This design was run with a modified .lib file in place of the original IHP SG13G2 PDK's. Gate delays, capacitances and power were changed (see the excerpt below), so these are not the results of the original IHP SG13G2. The PDK's .lef, .gds and wire RC files are unchanged.

## src/rtl/alu_wide_op_seq.sv

```systemverilog
// Sequences wide add/sub/logic/single-bit-shift operations through a narrow combinational ALU,
// one chunk per clock, chaining carry and folding per-chunk Z flags into a wide Z.
module alu_wide_op_seq #(
    parameter  int CHUNK_W    = 8,
    parameter  int NUM_CHUNKS = 2,
    parameter  int OPER_W     = 4,
    localparam int FLAGS_W    = 4,
    localparam int WIDE_W     = CHUNK_W * NUM_CHUNKS
) (
    input  logic               clk,
    input  logic               rst_n,
    input  logic               start,
    input  logic [OPER_W-1:0]  oper,
    input  logic [WIDE_W-1:0]  a_in,
    input  logic [WIDE_W-1:0]  b_in,
    input  logic               c_in,
    output logic               busy,
    output logic               done,
    output logic               err,
    output logic [WIDE_W-1:0]  result,
    output logic               c_out,
    output logic               z_out,
    output logic [OPER_W-1:0]  alu_oper,
    output logic [CHUNK_W-1:0] alu_a,
    output logic [CHUNK_W-1:0] alu_b,
    output logic [FLAGS_W-1:0] alu_flags,
    input  logic [CHUNK_W-1:0] alu_out,
    input  logic [FLAGS_W-1:0] alu_flags_out
);

    localparam int IDX_W  = $clog2(NUM_CHUNKS);
    localparam int FLAG_C = 0;
    localparam int FLAG_Z = 1;
    localparam logic [IDX_W-1:0] IDX_LAST = IDX_W'(NUM_CHUNKS - 1);

    localparam logic [OPER_W-1:0] OP_ADD  = OPER_W'(0);
    localparam logic [OPER_W-1:0] OP_ADC  = OPER_W'(1);
    localparam logic [OPER_W-1:0] OP_SUB  = OPER_W'(2);
    localparam logic [OPER_W-1:0] OP_SBC  = OPER_W'(3);
    localparam logic [OPER_W-1:0] OP_CMP  = OPER_W'(4);
    localparam logic [OPER_W-1:0] OP_AND  = OPER_W'(5);
    localparam logic [OPER_W-1:0] OP_ORR  = OPER_W'(6);
    localparam logic [OPER_W-1:0] OP_XOR  = OPER_W'(7);
    localparam logic [OPER_W-1:0] OP_LSL  = OPER_W'(8);
    localparam logic [OPER_W-1:0] OP_LSR  = OPER_W'(9);
    localparam logic [OPER_W-1:0] OP_ASR  = OPER_W'(10);
    localparam logic [OPER_W-1:0] OP_ROLC = OPER_W'(13);
    localparam logic [OPER_W-1:0] OP_RORC = OPER_W'(14);

    typedef enum logic [1:0] {S_IDLE, S_RUN, S_DONE} state_t;

    function automatic logic is_supported(input logic [OPER_W-1:0] op);
        case (op)
            OP_ADD, OP_ADC, OP_SUB, OP_SBC, OP_CMP,
            OP_AND, OP_ORR, OP_XOR, OP_LSL, OP_LSR, OP_ASR: return 1'b1;
            default: return 1'b0;
        endcase
    endfunction

    function automatic logic is_msb_first(input logic [OPER_W-1:0] op);
        return (op == OP_LSR) || (op == OP_ASR);
    endfunction

    function automatic logic is_shift(input logic [OPER_W-1:0] op);
        return (op == OP_LSL) || (op == OP_LSR) || (op == OP_ASR);
    endfunction

    // Later chunks switch to the carry-chaining form of the operation.
    function automatic logic [OPER_W-1:0] chunk_oper(input logic [OPER_W-1:0] op,
                                                     input logic first);
        case (op)
            OP_ADD:  return first ? OP_ADD : OP_ADC;
            OP_SUB:  return first ? OP_SUB : OP_SBC;
            OP_CMP:  return first ? OP_CMP : OP_SBC;
            OP_LSL:  return first ? OP_LSL : OP_ROLC;
            OP_LSR:  return first ? OP_LSR : OP_RORC;
            OP_ASR:  return first ? OP_ASR : OP_RORC;
            default: return op;
        endcase
    endfunction

    state_t                            state;
    logic [IDX_W-1:0]                  idx;
    logic                              carry_reg;
    logic                              z_acc;
    logic [OPER_W-1:0]                 oper_reg;
    logic [NUM_CHUNKS-1:0][CHUNK_W-1:0] a_reg;
    logic [NUM_CHUNKS-1:0][CHUNK_W-1:0] b_reg;
    logic [NUM_CHUNKS-1:0][CHUNK_W-1:0] res_reg;
    logic                              c_reg;
    logic                              z_reg;
    logic                              done_reg;
    logic                              err_reg;

    logic msb_first;
    logic first_chunk;
    logic last_chunk;
    logic alu_c;
    logic alu_z;
    logic unused_flags;

    assign msb_first    = is_msb_first(oper_reg);
    assign first_chunk  = msb_first ? (idx == IDX_LAST) : (idx == '0);
    assign last_chunk   = msb_first ? (idx == '0) : (idx == IDX_LAST);
    assign alu_c        = alu_flags_out[FLAG_C];
    assign alu_z        = alu_flags_out[FLAG_Z];
    assign unused_flags = ^alu_flags_out[FLAGS_W-1:2];

    assign busy   = (state != S_IDLE);
    assign done   = done_reg;
    assign err    = err_reg;
    assign result = res_reg;
    assign c_out  = c_reg;
    assign z_out  = z_reg;

    // ALU inputs follow the registered chunk index in the same cycle; idle otherwise.
    always_comb begin
        alu_oper  = '0;
        alu_a     = '0;
        alu_b     = '0;
        alu_flags = '0;
        if (state == S_RUN) begin
            alu_oper          = chunk_oper(oper_reg, first_chunk);
            alu_a             = a_reg[idx];
            alu_b             = is_shift(oper_reg) ? CHUNK_W'(1) : b_reg[idx];
            alu_flags[FLAG_C] = carry_reg;
        end
    end

    always_ff @(posedge clk or negedge rst_n) begin
        if (!rst_n) begin
            state     <= S_IDLE;
            idx       <= '0;
            carry_reg <= 1'b0;
            z_acc     <= 1'b0;
            oper_reg  <= '0;
            a_reg     <= '0;
            b_reg     <= '0;
            res_reg   <= '0;
            c_reg     <= 1'b0;
            z_reg     <= 1'b0;
            done_reg  <= 1'b0;
            err_reg   <= 1'b0;
        end else begin
            case (state)
                S_IDLE: begin
                    done_reg <= 1'b0;
                    err_reg  <= 1'b0;
                    if (start) begin
                        a_reg     <= a_in;
                        b_reg     <= b_in;
                        oper_reg  <= oper;
                        carry_reg <= c_in;
                        z_acc     <= 1'b1;
                        if (is_supported(oper)) begin
                            state <= S_RUN;
                            idx   <= is_msb_first(oper) ? IDX_LAST : '0;
                        end else begin
                            state    <= S_DONE;
                            done_reg <= 1'b1;
                            err_reg  <= 1'b1;
                        end
                    end
                end
                S_RUN: begin
                    carry_reg <= alu_c;
                    z_acc     <= z_acc & alu_z;
                    if (oper_reg != OP_CMP) begin
                        res_reg[idx] <= alu_out;
                    end
                    if (last_chunk) begin
                        c_reg    <= alu_c;
                        z_reg    <= z_acc & alu_z;
                        done_reg <= 1'b1;
                        err_reg  <= 1'b0;
                        state    <= S_DONE;
                    end else begin
                        idx <= msb_first ? (idx - 1'b1) : (idx + 1'b1);
                    end
                end
                S_DONE: begin
                    done_reg <= 1'b0;
                    err_reg  <= 1'b0;
                    state    <= S_IDLE;
                end
                default: state <= S_IDLE;
            endcase
        end
    end

endmodule

```

## config.mk

```make
export PLATFORM = ihp-sg13g2
export DESIGN_NAME = alu_wide_op_seq
export DESIGN_NICKNAME = d
export VERILOG_FILES = /design/src/rtl/alu_wide_op_seq.sv
export SDC_FILE = /design/constraint.sdc
export NUM_CORES = 1
export LEC_CHECK = 0
export ABC_AREA = 1
export CAP_MARGIN = 0
export CORE_MARGIN = 17
export CORE_UTILIZATION = 60
export CTS_CLUSTER_DIAMETER = 50
export DETAILED_ROUTE_END_ITERATION = 8
export DONT_BUFFER_PORTS = 1
export LIB_FILES = /design/modified/sg13g2_stdcell_typ_1p20V_25C.lib
export PLACE_DENSITY = 0.87
export SYNTH_ARGS = -nofsm -noshare
export SYNTH_HDL_FRONTEND = slang
export SYNTH_SLANG_ARGS = --single-unit
export TNS_END_PERCENT = 20
```

## constraint.sdc

```tcl
create_clock -name clk -period 1.1 [get_ports clk]
set_clock_uncertainty 0.15 [all_clocks]
set_input_delay 0.165 -clock clk [delete_from_list [all_inputs] [get_ports clk]]
set_output_delay 0.165 -clock clk [all_outputs]
set_load 0.05 [all_outputs]
```

## ihp-sg13g2_excerpts/config.mk

```make
# Some lines of ihp-sg13g2/config.mk
# A value set with ?= is a default, which the design's own settings replace.
export DONT_USE_CELLS += \
sg13g2_lgcp_1 \
sg13g2_sighold \
sg13g2_slgcp_1 \
sg13g2_dfrbp_2
export IO_PLACER_V ?= Metal2
export IO_PLACER_H ?= Metal3
export MIN_ROUTING_LAYER    ?= Metal2
export MAX_ROUTING_LAYER    ?= Metal5
```

## ihp-sg13g2_excerpts/tech.lef

```lef
# Some lines of ihp-sg13g2/lef/sg13g2_tech.lef
LAYER Metal2
  TYPE ROUTING ;
  DIRECTION VERTICAL ;
  PITCH 0.48 ;
  WIDTH 0.20 ;
END Metal2
LAYER Metal3
  TYPE ROUTING ;
  DIRECTION HORIZONTAL ;
  PITCH 0.42 ;
  WIDTH 0.20 ;
END Metal3
LAYER Metal4
  TYPE ROUTING ;
  DIRECTION VERTICAL ;
  PITCH 0.48 ;
  WIDTH 0.20 ;
END Metal4
LAYER Metal5
  TYPE ROUTING ;
  DIRECTION HORIZONTAL ;
  PITCH 0.42 ;
  WIDTH 0.20 ;
END Metal5
# Some lines of ihp-sg13g2/lef/sg13g2_stdcell.lef
SITE CoreSite
  CLASS CORE ;
  SIZE 0.48 BY 3.78 ;
END CoreSite
```

## ihp-sg13g2_excerpts/setRC.tcl

```tcl
# Some lines of ihp-sg13g2/setRC.tcl
# Resistance in kohm and capacitance in pF, per um of wire. Final timing uses extracted values instead.
set_layer_rc -layer Metal2 -resistance 2.53519E-03 -capacitance 1.69121E-04
set_layer_rc -layer Metal3 -resistance 1.54329E-03 -capacitance 1.82832E-04
set_layer_rc -layer Metal4 -resistance 6.31424E-04 -capacitance 1.66454E-04
set_layer_rc -layer Metal5 -resistance 6.84051E-04 -capacitance 8.57431E-05
set_wire_rc -signal -resistance 2.07259E-03 -capacitance 1.73072E-04
set_wire_rc -clock -resistance 2.48603E-03 -capacitance 1.44812E-04
```

## ihp-sg13g2_excerpts/modified/cells.lib

```liberty
/* Modified .lib (not the original IHP SG13G2 values) */
/* Excerpt of the modified library that the flow read. Cells: for some kinds of gate, the type with
   the most total area after synthesis of run 1. Some cells of the worst setup path after synthesis
   of run 1 are included. Delay tables are given for some arcs of that path, cut to the rows and
   columns near its slews and loads. Further tables are examples, with their first few index points
   only. Everything else is left out. */
/* /design/modified/sg13g2_stdcell_typ_1p20V_25C.lib (modified) */
library (sg13g2_stdcell_typ_1p20V_25C) {
  delay_model : table_lookup;
  capacitive_load_unit (1,pf);
  leakage_power_unit : "1pW";
  time_unit : "1ns";
  voltage_unit : "1V";
  input_threshold_pct_fall : 50;
  input_threshold_pct_rise : 50;
  nom_voltage : 1.2;
  output_threshold_pct_fall : 50;
  output_threshold_pct_rise : 50;
  slew_lower_threshold_pct_fall : 20;
  slew_lower_threshold_pct_rise : 20;
  slew_upper_threshold_pct_fall : 80;
  slew_upper_threshold_pct_rise : 80;
  power_lut_template (POWER_7x7ds1) {
    variable_1 : input_transition_time;
    variable_2 : total_output_net_capacitance;
  }
  lu_table_template (TIMING_DELAY_7x7ds1) {
    variable_1 : input_net_transition;
    variable_2 : total_output_net_capacitance;
  }
  power_lut_template (passive_POWER_7x1ds1) {
    variable_1 : input_transition_time;
  }
  cell (sg13g2_a21oi_1) {
    area : 9.072;
    cell_leakage_power : 49.2251;
    pin (Y) {
      direction : "output";
      function : "!((A1*A2)+B1)";
      timing () {
        related_pin : "A1";
        timing_sense : negative_unate;
        timing_type : combinational;
        cell_rise (TIMING_DELAY_7x7ds1) {
          index_1 ("0.0186, 0.0966");
          index_2 ("0.001, 0.0234");
          values ( \
            "0.0497248, 0.189425", \
            "0.0770067, 0.223832" \
          );
        }
      }
    }
    pin (A1) {
      direction : "input";
      capacitance : 0.00265225;
      rise_capacitance : 0.00262761;
      fall_capacitance : 0.00267689;
    }
    pin (A2) {
      direction : "input";
      capacitance : 0.00268355;
      rise_capacitance : 0.00272432;
      fall_capacitance : 0.00264278;
    }
    pin (B1) {
      direction : "input";
      capacitance : 0.0025329;
      rise_capacitance : 0.00259494;
      fall_capacitance : 0.00247086;
    }
  }
  cell (sg13g2_and2_1) {
    area : 9.072;
    cell_leakage_power : 116.969;
    pin (X) {
      direction : "output";
      function : "(A*B)";
      timing () {
        related_pin : "A";
        timing_sense : positive_unate;
        timing_type : combinational;
        cell_rise (TIMING_DELAY_7x7ds1) {
          index_1 ("0.0186, 0.0966");
          index_2 ("0.001, 0.0234, 0.039");
          values ( \
            "0.0669605, 0.136433, 0.180573", \
            "0.0994721, 0.169927, 0.213991" \
          );
        }
      }
    }
    pin (A) {
      direction : "input";
      capacitance : 0.00251713;
      rise_capacitance : 0.00251893;
      fall_capacitance : 0.00251533;
    }
    pin (B) {
      direction : "input";
      capacitance : 0.00251076;
      rise_capacitance : 0.0025636;
      fall_capacitance : 0.00245791;
    }
  }
  cell (sg13g2_buf_4) {
    area : 14.5152;
    pin (X) {
      direction : "output";
      function : "A";
      timing () {
        related_pin : "A";
        timing_sense : positive_unate;
        timing_type : combinational;
        cell_fall (TIMING_DELAY_7x7ds1) {
          index_1 ("0.0186, 0.0966");
          index_2 ("0.001, 0.0936");
          values ( \
            "0.0605713, 0.122847", \
            "0.0968497, 0.160103" \
          );
        }
      }
    }
    pin (A) {
      direction : "input";
      capacitance : 0.00314683;
      rise_capacitance : 0.00328032;
      fall_capacitance : 0.00301334;
    }
  }
  cell (sg13g2_buf_8) {
    area : 23.5872;
    cell_leakage_power : 297.857;
    pin (X) {
      direction : "output";
      function : "A";
    }
    pin (A) {
      direction : "input";
      capacitance : 0.00728091;
      rise_capacitance : 0.00740252;
      fall_capacitance : 0.00715931;
    }
  }
  cell (sg13g2_dfrbpq_1) {
    area : 48.9888;
    cell_leakage_power : 393.097;
    pin (Q) {
      direction : "output";
      function : "IQ";
      timing () {
        related_pin : "CLK";
        timing_sense : non_unate;
        timing_type : rising_edge;
        cell_fall (TIMING_DELAY_7x7ds1) {
          index_1 ("0.0186, 0.0966");
          index_2 ("0.001, 0.0234");
          values ( \
            "0.158914, 0.215392", \
            "0.197651, 0.254259" \
          );
        }
      }
    }
    pin (CLK) {
      direction : "input";
      capacitance : 0.00279738;
      rise_capacitance : 0.00299904;
      fall_capacitance : 0.0025621;
      internal_power () {
        rise_power (passive_POWER_7x1ds1) {
          index_1 ("0.0186, 0.0966");
          values ( \
            "0.00784323, 0.00756895" \
          );
        }
      }
    }
    pin (D) {
      direction : "input";
      capacitance : 0.00143382;
      rise_capacitance : 0.00142363;
      fall_capacitance : 0.00144402;
    }
    pin (RESET_B) {
      direction : "input";
      capacitance : 0.00513753;
      rise_capacitance : 0.00514756;
      fall_capacitance : 0.00512916;
    }
    ff (IQ,IQN) {
      clear : "RESET_B'";
      clocked_on : "CLK";
      next_state : "D";
    }
  }
  cell (sg13g2_inv_1) {
    area : 5.4432;
    cell_leakage_power : 40.322;
    pin (Y) {
      direction : "output";
      function : "!(A)";
    }
    pin (A) {
      direction : "input";
      capacitance : 0.00321154;
      rise_capacitance : 0.0032695;
      fall_capacitance : 0.0031536;
    }
  }
  cell (sg13g2_inv_4) {
    area : 10.8864;
    pin (Y) {
      direction : "output";
      function : "!(A)";
      timing () {
        related_pin : "A";
        timing_sense : negative_unate;
        timing_type : combinational;
        cell_rise (TIMING_DELAY_7x7ds1) {
          index_1 ("0.0186, 0.0966");
          index_2 ("0.001, 0.0936");
          values ( \
            "0.0160416, 0.0810332", \
            "0.0298234, 0.121751" \
          );
        }
      }
    }
    pin (A) {
      direction : "input";
      capacitance : 0.0125676;
      rise_capacitance : 0.012793;
      fall_capacitance : 0.0123422;
    }
  }
  cell (sg13g2_mux2_1) {
    area : 18.144;
    cell_leakage_power : 160.12;
    pin (X) {
      direction : "output";
      function : "(!S*A0)+(S*A1)";
      timing () {
        related_pin : "A0";
        timing_sense : positive_unate;
        timing_type : combinational;
        cell_rise (TIMING_DELAY_7x7ds1) {
          index_1 ("0.0186, 0.0966, 0.174");
          index_2 ("0.001, 0.0234");
          values ( \
            "0.0544337, 0.103091", \
            "0.0789026, 0.127789", \
            "0.0955535, 0.145055" \
          );
        }
      }
      internal_power () {
        related_pin : "S";
        rise_power (POWER_7x7ds1) {
          index_1 ("0.0186, 0.0966, 0.174");
          index_2 ("0.001, 0.0234");
          values ( \
            "0.00698911, 0.00728217", \
            "0.00691878, 0.00719698", \
            "0.00689476, 0.00711844" \
          );
        }
      }
    }
    pin (A0) {
      direction : "input";
      capacitance : 0.00239127;
      rise_capacitance : 0.00242779;
      fall_capacitance : 0.00235475;
    }
    pin (A1) {
      direction : "input";
      capacitance : 0.00248076;
      rise_capacitance : 0.00251713;
      fall_capacitance : 0.0024444;
    }
    pin (S) {
      direction : "input";
      capacitance : 0.00434327;
      rise_capacitance : 0.00438307;
      fall_capacitance : 0.00430347;
    }
  }
  cell (sg13g2_nand2_1) {
    area : 7.2576;
    cell_leakage_power : 61.7467;
    pin (Y) {
      direction : "output";
      function : "!(A*B)";
      internal_power () {
        related_pin : "B";
        rise_power (POWER_7x7ds1) {
          index_1 ("0.0186, 0.0966, 0.174");
          index_2 ("0.001, 0.0234, 0.039");
          values ( \
            "0.00143861, 0.00154742, 0.00152922", \
            "0.00132611, 0.00144703, 0.00145086", \
            "0.0014119, 0.00140155, 0.00142892" \
          );
        }
      }
    }
    pin (A) {
      direction : "input";
      capacitance : 0.0023376;
      rise_capacitance : 0.00237139;
      fall_capacitance : 0.00230382;
    }
    pin (B) {
      direction : "input";
      capacitance : 0.00241228;
      rise_capacitance : 0.00250778;
      fall_capacitance : 0.00231676;
    }
  }
  cell (sg13g2_nand2_2) {
    area : 10.8864;
    pin (Y) {
      direction : "output";
      function : "!(A*B)";
      timing () {
        related_pin : "A";
        timing_sense : negative_unate;
        timing_type : combinational;
        cell_fall (TIMING_DELAY_7x7ds1) {
          index_1 ("0.0186, 0.0966, 0.174");
          index_2 ("0.001, 0.0468");
          values ( \
            "0.0224848, 0.104074", \
            "0.039418, 0.137607", \
            "0.0489721, 0.166733" \
          );
        }
      }
    }
    pin (A) {
      direction : "input";
      capacitance : 0.00452921;
      rise_capacitance : 0.00460422;
      fall_capacitance : 0.00445421;
    }
    pin (B) {
      direction : "input";
      capacitance : 0.00462764;
      rise_capacitance : 0.00482137;
      fall_capacitance : 0.0044339;
    }
  }
  cell (sg13g2_nor2_2) {
    area : 10.8864;
    pin (Y) {
      direction : "output";
      function : "!(A+B)";
      timing () {
        related_pin : "B";
        timing_sense : negative_unate;
        timing_type : combinational;
        cell_rise (TIMING_DELAY_7x7ds1) {
          index_1 ("0.0186, 0.0966");
          index_2 ("0.001, 0.0234, 0.039");
          values ( \
            "0.0282654, 0.0903787, 0.131927", \
            "0.0469423, 0.12125, 0.163732" \
          );
        }
      }
    }
    pin (A) {
      direction : "input";
      capacitance : 0.00655775;
      rise_capacitance : 0.00650609;
      fall_capacitance : 0.00660942;
    }
    pin (B) {
      direction : "input";
      capacitance : 0.00633288;
      rise_capacitance : 0.00649877;
      fall_capacitance : 0.00616699;
    }
  }
  cell (sg13g2_nor2b_1) {
    area : 9.072;
    cell_leakage_power : 75.5496;
    pin (Y) {
      direction : "output";
      function : "!(A+!B_N)";
    }
    pin (A) {
      direction : "input";
      capacitance : 0.00330353;
      rise_capacitance : 0.00338704;
      fall_capacitance : 0.00322003;
    }
    pin (B_N) {
      direction : "input";
      capacitance : 0.0025605;
      rise_capacitance : 0.00259463;
      fall_capacitance : 0.00252639;
    }
  }
  cell (sg13g2_o21ai_1) {
    area : 9.072;
    cell_leakage_power : 70.9184;
    pin (Y) {
      direction : "output";
      function : "!((A1+A2)*B1)";
      timing () {
        related_pin : "A2";
        timing_sense : negative_unate;
        timing_type : combinational;
        cell_rise (TIMING_DELAY_7x7ds1) {
          index_1 ("0.0186, 0.0966, 0.174");
          index_2 ("0.0234, 0.039, 0.0648, 0.108");
          values ( \
            "0.233673, 0.349635, 0.541197, 0.861034", \
            "0.272151, 0.388493, 0.580182, 0.900757", \
            "0.309739, 0.426554, 0.618285, 0.938852" \
          );
        }
      }
    }
    pin (A1) {
      direction : "input";
      capacitance : 0.00370871;
      rise_capacitance : 0.0038106;
      fall_capacitance : 0.00360681;
    }
    pin (A2) {
      direction : "input";
      capacitance : 0.00367466;
      rise_capacitance : 0.00388029;
      fall_capacitance : 0.00346903;
    }
    pin (B1) {
      direction : "input";
      capacitance : 0.00353059;
      rise_capacitance : 0.00362958;
      fall_capacitance : 0.0034316;
    }
  }
  cell (sg13g2_or2_1) {
    area : 9.072;
    cell_leakage_power : 73.5328;
    pin (X) {
      direction : "output";
      function : "(A+B)";
      timing () {
        related_pin : "A";
        timing_sense : positive_unate;
        timing_type : combinational;
        cell_rise (TIMING_DELAY_7x7ds1) {
          index_1 ("0.0186, 0.0966");
          index_2 ("0.001, 0.0234, 0.039");
          values ( \
            "0.0445297, 0.0966494, 0.130961", \
            "0.073889, 0.126422, 0.160776" \
          );
        }
      }
    }
    pin (A) {
      direction : "input";
      capacitance : 0.00244406;
      rise_capacitance : 0.00243471;
      fall_capacitance : 0.00245341;
    }
    pin (B) {
      direction : "input";
      capacitance : 0.00227415;
      rise_capacitance : 0.00232547;
      fall_capacitance : 0.00222282;
    }
  }
  cell (sg13g2_tielo) {
    area : 7.2576;
    cell_leakage_power : 27.767;
    pin (L_LO) {
      direction : "output";
      function : "0";
    }
  }
  cell (sg13g2_xnor2_1) {
    area : 14.5152;
    cell_leakage_power : 161.657;
    pin (Y) {
      direction : "output";
      function : "!(A^B)";
      timing () {
        related_pin : "A";
        timing_sense : non_unate;
        timing_type : combinational;
        cell_rise (TIMING_DELAY_7x7ds1) {
          index_1 ("0.0186, 0.0966");
          index_2 ("0.001, 0.0234, 0.039");
          values ( \
            "0.0348135, 0.119306, 0.176862", \
            "0.0524402, 0.139893, 0.197683" \
          );
        }
      }
    }
    pin (A) {
      direction : "input";
      capacitance : 0.0047223;
      rise_capacitance : 0.00475018;
      fall_capacitance : 0.00469442;
    }
    pin (B) {
      direction : "input";
      capacitance : 0.00427418;
      rise_capacitance : 0.00429207;
      fall_capacitance : 0.00425629;
    }
  }
}
```

(results with the modified .lib)
# Use of the excerpt's cells after synthesis of run 1
# cell_type n area_um2
set synth_cell_usage {}
lappend synth_cell_usage {dfrbpq_1 61 2988.3}
lappend synth_cell_usage {nand2_1 66 479.0}
lappend synth_cell_usage {mux2_1 24 435.5}
lappend synth_cell_usage {o21ai_1 46 417.3}
lappend synth_cell_usage {inv_1 40 217.7}
lappend synth_cell_usage {buf_8 5 117.9}
lappend synth_cell_usage {and2_1 7 63.5}
lappend synth_cell_usage {nor2b_1 7 63.5}
lappend synth_cell_usage {a21oi_1 4 36.3}
lappend synth_cell_usage {nand2_2 3 32.7}
lappend synth_cell_usage {nor2_2 3 32.7}
lappend synth_cell_usage {buf_4 2 29.0}
lappend synth_cell_usage {xnor2_1 2 29.0}
lappend synth_cell_usage {inv_4 2 21.8}
lappend synth_cell_usage {or2_1 1 9.1}
lappend synth_cell_usage {tielo 1 7.3}
lappend synth_cell_usage {{types not in the excerpt (8)} 37 346.6}
lappend synth_cell_usage {total 311 5327.1}

# Cell delays on the worst setup path before layout of run 1
# OpenSTA, ideal clock, no wires.
dict set report synth_path_start {
  kind {reg2out}
  launch_clock_arrival_ns 0.0000
}
# cell_type pins edge_in_out in_slew_ns load_cap_pF cell_delay_ns
set synth_arcs {}
lappend synth_arcs {dfrbpq_1 {CLK to Q} {rise to fall} 0.0000 0.0183 0.1932}
lappend synth_arcs {inv_4 {A to Y} {fall to rise} 0.0660 0.0071 0.0298}
lappend synth_arcs {nand2_2 {A to Y} {rise to fall} 0.0227 0.0072 0.0345}
lappend synth_arcs {buf_8 {A to X} {fall to fall} 0.0321 0.0362 0.0795}
lappend synth_arcs {nor2_2 {B to Y} {fall to rise} 0.0286 0.0113 0.0599}
lappend synth_arcs {inv_2 {A to Y} {rise to fall} 0.0598 0.0223 0.0563}
lappend synth_arcs {buf_4 {A to X} {fall to fall} 0.0444 0.0333 0.0944}
lappend synth_arcs {o21ai_1 {A2 to Y} {fall to rise} 0.0393 0.0500 0.4417}
dict set report synth_path_end {
  arrival_time_ns 0.9892
  required_time_ns 0.7850
  slack_ns -0.2042
}

(results with the modified .lib)
==> run metrics, run 1 <==
status complete, but fails checks; failing checks negative hold slack, max-fanout violations, negative setup slack; Finished Layout Cells 432; vias in the first global route 2,511; WL Metal4 around 390 um; wire length on Metal3 between 4000 and 5000 um; Detailed Route WL about 12,000 um; Primary FF master, synth dfrbpq_1; highest routed layer Metal4; CP required a little under 0.8 ns; clock-pin slew reported for the worst setup and hold paths after clock tree synthesis roughly 0.030 ns; Synth cell types 24; CTS tree done; flop and latch count out of synthesis 61; I/O pin cnt 97; residual DRC count 0; f_max between 0.6 and 0.7 GHz; fraction of final layout cells with drive strength greater than 1 21.8%; Final Hold Violating Endpoints 61; Post-synth top cells 66 x nand2_1, 61 x dfrbpq_1, 46 x o21ai_1; Core ar. around 0.0085 mm^2; GRT Total Usage 10.1%; Critical Path Sink Type output port; syn_area_per_cell around 17 um^2; Via density 5.72; Period minus WS final ~1.5 ns; Syn Std Cell Area around 0.0053 mm^2; class of the tightest hold or removal check input port to async pin; Metal2 wire length 6790 um; Post-DP Area 0.00555 mm^2; Pre-Repair DR Iteration Count 4; placed cells 349; synth top area cells dfrbpq_1 56%, nand2_1 9.0%, mux2_1 8.2%, o21ai_1 7.8%, inv_1 4.1%; CP arrival ~1.1 ns; FP Rows 24; cell taking the most area after synthesis dfrbpq_1; hpwl dp about 7600 um; first-iteration detailed-routing DRC count about 150; Area growth syn-to-layout 35.9%; first-pass GRT wire length about 18,000 um; Gate Count Post-Synth between 300 and 400; Slew Viols, Final 0; max-fanout violation count 1; Well Taps 0; worst skew pair latency around 0.30 ns; max-cap check violation count 0; Die X 128 um; GPL Wtd Cong around 0.55; PwrDens between 1000 and 1500 mW/mm^2; most frequent cell after synthesis nand2_1; FF-to-FF Start idx$_DFFE_PN0P_; slew margin rel. roughly nine tenths; CTS Root Cell buf_4; startpoint class of the critical path flop; initial antenna violation count 0; Yosys warnings 1; Lkg Pwr slightly below 90 nW; Initial Util around 63%; Worst Path Max Fanout 6; Overflow after GRT 0; Num Clock Sinks 61; RSZ-0062 raised after global routing yes; Max Root-Sink Buffers 2; Routed Antenna Nets 0; highest ir drop seen on vdd approximately 13 mV; antenna cell count 0; # hold bufs at CTS 47; critical path class flop to output port; Setup WS pre-CTS -0.105 ns; Design Area, Final a little over 0.007 mm^2; sequential element share of the synthesized area about 56%; Port Buffer Count 0; min setup slack post-route -0.357 ns; post-synth top area share between 50% and 60%; DR vias 2,469; FF/Latch Area roughly 0.003 mm^2; WL/cell about 27 um; TritonCTS Buffers 17; r2r endpoint result[11]$_DFFE_PN0P_; FILL cells between 200 and 300; Least-Margin Pin Slew 0.269 ns; Die Y around 130 um; crit share post-route 132%; WHS -0.178 ns; largest net degree at the start of global routing 62; die area 0.0164 mm^2; Multi-input gate area ~0.0019 mm^2; worst reg2reg path depth 8; fin nets 471; Final Setup Violations 32; number of H-tree levels 4; Reg2Reg Setup Slack -0.01 ns
==> cell type report <==
class | instances | area share, %
Sequential cell | 61 | 41.3
Multi-Input combinational cell | 190 | 26.0
Timing Repair Buffer | 102 | 21.3
Clock inverter | 3 | 0.226
Clock buffer | 29 | 6.61
Inverter | 44 | 4.28
Tie cell | 3 | 0.301
==> logic make-up after synthesis <==
group                     after synthesis  synth area share (%)
AOI/OAI and AO/OA                      50                  8.51
DFF                                    61                  56.1
and+or+nand+nor                       114                  17.2
xor gates and xnor gates                2                 0.545
muxes                                  24                  8.17
other                                   1                 0.136
buffers and inverters                  59                  9.30
==> worst max-delay path: stages (launching register included) <==
cell and delay, ns:
dfrbpq_2 0.20, buf_8 0.09, inv_16 0.02, nor2_2 0.08
buf_8 0.10, buf_1 0.08, nand2_1 0.04, o21ai_1 0.07
buf_4 0.17
==> cell usage in the layout, fill, tap and decap left out, drive strengths merged <==
cell,instances
tielo,3
nand2,69
mux2,24
buf,84
dfrbpq,61
nor2,11
inv,47
nand2b,3
o21ai,46
nor2b,7
xnor2,2
nand3,12
a21oi,4
dlygate4sd3,47
nand4,4
and2,7
or2,1
==> per-layer routing <==
metal	vias up	global-route usage [%]
Metal3	60	13.4
Metal1	1266	-
Metal5	-	0
Metal2	1143	28.9
Metal4	0	0
==> metrics by stage <==
step / util [%] / power [mW] / TNS (ns)
after floorplan: - / 6.20 / -1.57
after global placement: 65.4 / 6.75 / -1.34
after detailed placement: 65.4 / 6.86 / -2.02
after CTS: 84.0 / 8.97 / -8.00
after global routing: 85.3 / 9.71 / -10.16
final: 85.3 / 9.19 / -6.00
==> how the worst max path moves through the flow <==
stage,endpoint,cells after the start,startpoint,slack (ns)
3_5_place_dp,alu_b[5],7,idx$_DFFE_PN0P_,-0.11
4_1_cts,alu_a[1],8,state[1]$_DFFE_PN0P_,-0.34
3_3_place_gp,alu_b[5],7,idx$_DFFE_PN0P_,-0.08
6_report,alu_a[5],8,idx$_DFFE_PN0P_,-0.36
5_1_grt,alu_a[5],8,idx$_DFFE_PN0P_,-0.43
2_1_floorplan,alu_a[0],7,state[1]$_DFFE_PN0P_,-0.19
==> repair_timing <==
item | in CTS | in global routing
endpoints found under the hold margin | 122 | 61
setup buffers | 10 | 2
gates resized for setup | 50 | 29
setup endpoints to repair | 55 | 77
cloned | 0 | 0
pin swaps | 8 | 12
==> where the power goes <==
group	switching (mW)	internal, mW
Clock	0.619	1.03
Sequential	0.946	3.20
Combinational	1.95	1.45
Power figures use the tool's default switching activity.
==> run 2: changes to the inputs <==
--- a/config.mk
+++ b/config.mk
@@ -10,10 +10,11 @@
 export CORE_MARGIN = 17
 export CORE_UTILIZATION = 60
 export CTS_CLUSTER_DIAMETER = 50
+export CTS_CLUSTER_SIZE = 6
 export DETAILED_ROUTE_END_ITERATION = 8
 export DONT_BUFFER_PORTS = 1
 export LIB_FILES = /design/modified/sg13g2_stdcell_typ_1p20V_25C.lib
-export PLACE_DENSITY = 0.87
+export PLACE_DENSITY = 0.8
 export SYNTH_ARGS = -nofsm -noshare
 export SYNTH_HDL_FRONTEND = slang
 export SYNTH_SLANG_ARGS = --single-unit
==> constraint.sdc (replaced) <==
create_clock -name clk -period 1.5 [get_ports clk]
set_clock_uncertainty 0.15 [all_clocks]
set_input_delay 0.225 -clock clk [delete_from_list [all_inputs] [get_ports clk]]
set_output_delay 0.225 -clock clk [all_outputs]
set_load 0.05 [all_outputs]
(results with the modified .lib)
==> run metrics, run 2 (same netlist as run 1, synthesis figures left out) <==
CP required 1.12 ns (+0.34 ns); first-pass GRT wire length 16,900 um (-4.8%); Least-Margin Pin Slew 0.273 ns (+0.00396 ns); Pre-Repair DR Iteration Count 4 (unchanged); Area growth syn-to-layout 27.9%; Period minus WS final 1.51 ns; I/O pin cnt 97 (unchanged); largest net degree at the start of global routing 62 (unchanged); Detailed Route WL 11,500 um (-0.60%); hpwl dp 7430 um (-1.8%); antenna cell count 0 (unchanged); status complete, but fails checks; Lkg Pwr 95.1 nW (+8.3%); Initial Util 62.7% (unchanged); worst skew pair latency 0.29 ns (about the same); Worst Path Max Fanout 5 (-1); Critical Path Sink Type output port; Final Hold Violating Endpoints 0 (-100%); Die X 128 um (unchanged); Routed Antenna Nets 0 (unchanged); number of H-tree levels 4 (unchanged); FP Rows 24 (unchanged); Final Setup Violations 1 (-97%); WHS 0.0206 ns (+0.199 ns); failing checks max-fanout violations, negative setup slack; worst reg2reg path depth 6 (-2); initial antenna violation count 0 (unchanged); CTS Root Cell buf_4; min setup slack post-route -0.00581 ns (+0.351 ns); Port Buffer Count 0 (unchanged); highest ir drop seen on vdd 9.57 mV (-26%); Die Y 128 um (unchanged); die area 0.0164 mm^2 (unchanged); RSZ-0062 raised after global routing yes; CP arrival 1.13 ns (about the same); Num Clock Sinks 61 (unchanged); max-cap check violation count 0 (unchanged); Slew Viols, Final 0 (unchanged); Via density 6.06 (+6.0%); WL/cell 28.3 um (+5.8%); first-iteration detailed-routing DRC count 212 (+39%); vias in the first global route 2,452 (-2.3%); class of the tightest hold or removal check input port to flop; CTS tree done; crit share post-route 100%; Core ar. 0.00849 mm^2 (unchanged); GPL Wtd Cong 0.509 (-7.4%); TritonCTS Buffers 17 (unchanged); commonest non-fill, non-tap cell in the layout nand2_1; f_max 0.664 GHz; commonest cells after routing, fill and taps aside 66 x nand2_1, 58 x dfrbpq_1, 48 x dlygate4sd3_1; slew margin rel. 89.1% (-0.16 points); GRT Total Usage 9.69% (-0.42 points); residual DRC count 0 (unchanged); Well Taps 0 (unchanged); max-fanout violation count 2 (+1); critical path class flop to output port; Setup WS pre-CTS 0.107 ns (+0.212 ns); fin nets 457 (-3.0%); clock-pin slew reported for the worst setup and hold paths after clock tree synthesis 0.03 ns (about the same); Max Root-Sink Buffers 2 (unchanged); Overflow after GRT 0 (unchanged); fraction of final layout cells with drive strength greater than 1 14.5% (-7.2 points); DR vias 2,459 (-0.41%); PwrDens 932 mW/mm^2 (-27%); Post-DP Area 0.00540 mm^2 (-2.7%); startpoint class of the critical path flop; worst hold path depth 4; Design Area, Final 0.00681 mm^2 (-5.9%)
run 2: changes by cell type in the layout (fill, tap and decap cells not counted), sizes merged:
cell,previous run,this run
buf,84,57
dlygate4sd3,47,48
run 2: area by class of cell:
type | count | area [um^2]
clock buffers | 17 | 392
clock inverters | 3 | 16.3
fillers | 301 | 1680
inverters | 44 | 303
multi-input cells | 190 | 1840
flip-flops and latches | 61 | 2990
tie cells | 3 | 21.8
repair buffers | 88 | 1240
run 2: per-layer routing:
metal	wire, um	global-route usage [%]	share of wire (%)
Metal3	4390	13.8	38
Metal4	765	0.406	6.7
Metal5	23	0	0.20
Metal2	6310	26.2	55
run 2: critical path: stages (launching register included):
cell and delay, ns:
dfrbpq_2 0.28, inv_16 0.04, nor2_2 0.09, buf_2 0.11, and2_1 0.09, o21ai_1 0.10, inv_2 0.12
run 2: path summary, 6_finish.rpt:
check                                            from  slack (ns)                endpoint
worst max-delay path                  idx$_DFFE_PN0P_      -0.006                alu_b[3]
worst min-delay path                          oper[0]        0.02         err$_DFFE_PN0P_
worst max register to register        idx$_DFFE_PN0P_        0.25  result[11]$_DFFE_PN0P_
worst min register to register  a_reg[12]$_DFFE_PN0P_        0.14   a_reg[12]$_DFFE_PN0P_
max in group asynchronous                       rst_n        0.71    a_reg[6]$_DFFE_PN0P_
min in group asynchronous                       rst_n        0.44   result[6]$_DFFE_PN0P_
run 2: timing repair:
action	in CTS	in global routing
gates resized for setup	25	9
setup buffers	4	1
pin swaps	2	2
hold buffers	47	2
endpoints found under the setup margin	19	19
hold endpoints to repair	121	61
run 2: per-stage QoR:
step	setup TNS, ns	total power, mW	instances	utilization (%)
2_1_floorplan	0	4.54	313	-
3_3_place_gp	0	4.87	332	63.6
3_5_place_dp	0	4.95	332	63.6
4_1_cts	-0.0658	6.23	403	78.9
5_1_grt	-1.21	6.69	406	80.2
6_report	-0.00581	6.35	406	80.2
run 2: power breakdown:
part | total (mW) | internal [mW] | switching [mW]
clock network | 1.11 | 0.678 | 0.429
logic | 2.17 | 0.830 | 1.34
registers | 3.08 | 2.35 | 0.731
total | 6.35 | 3.86 | 2.50
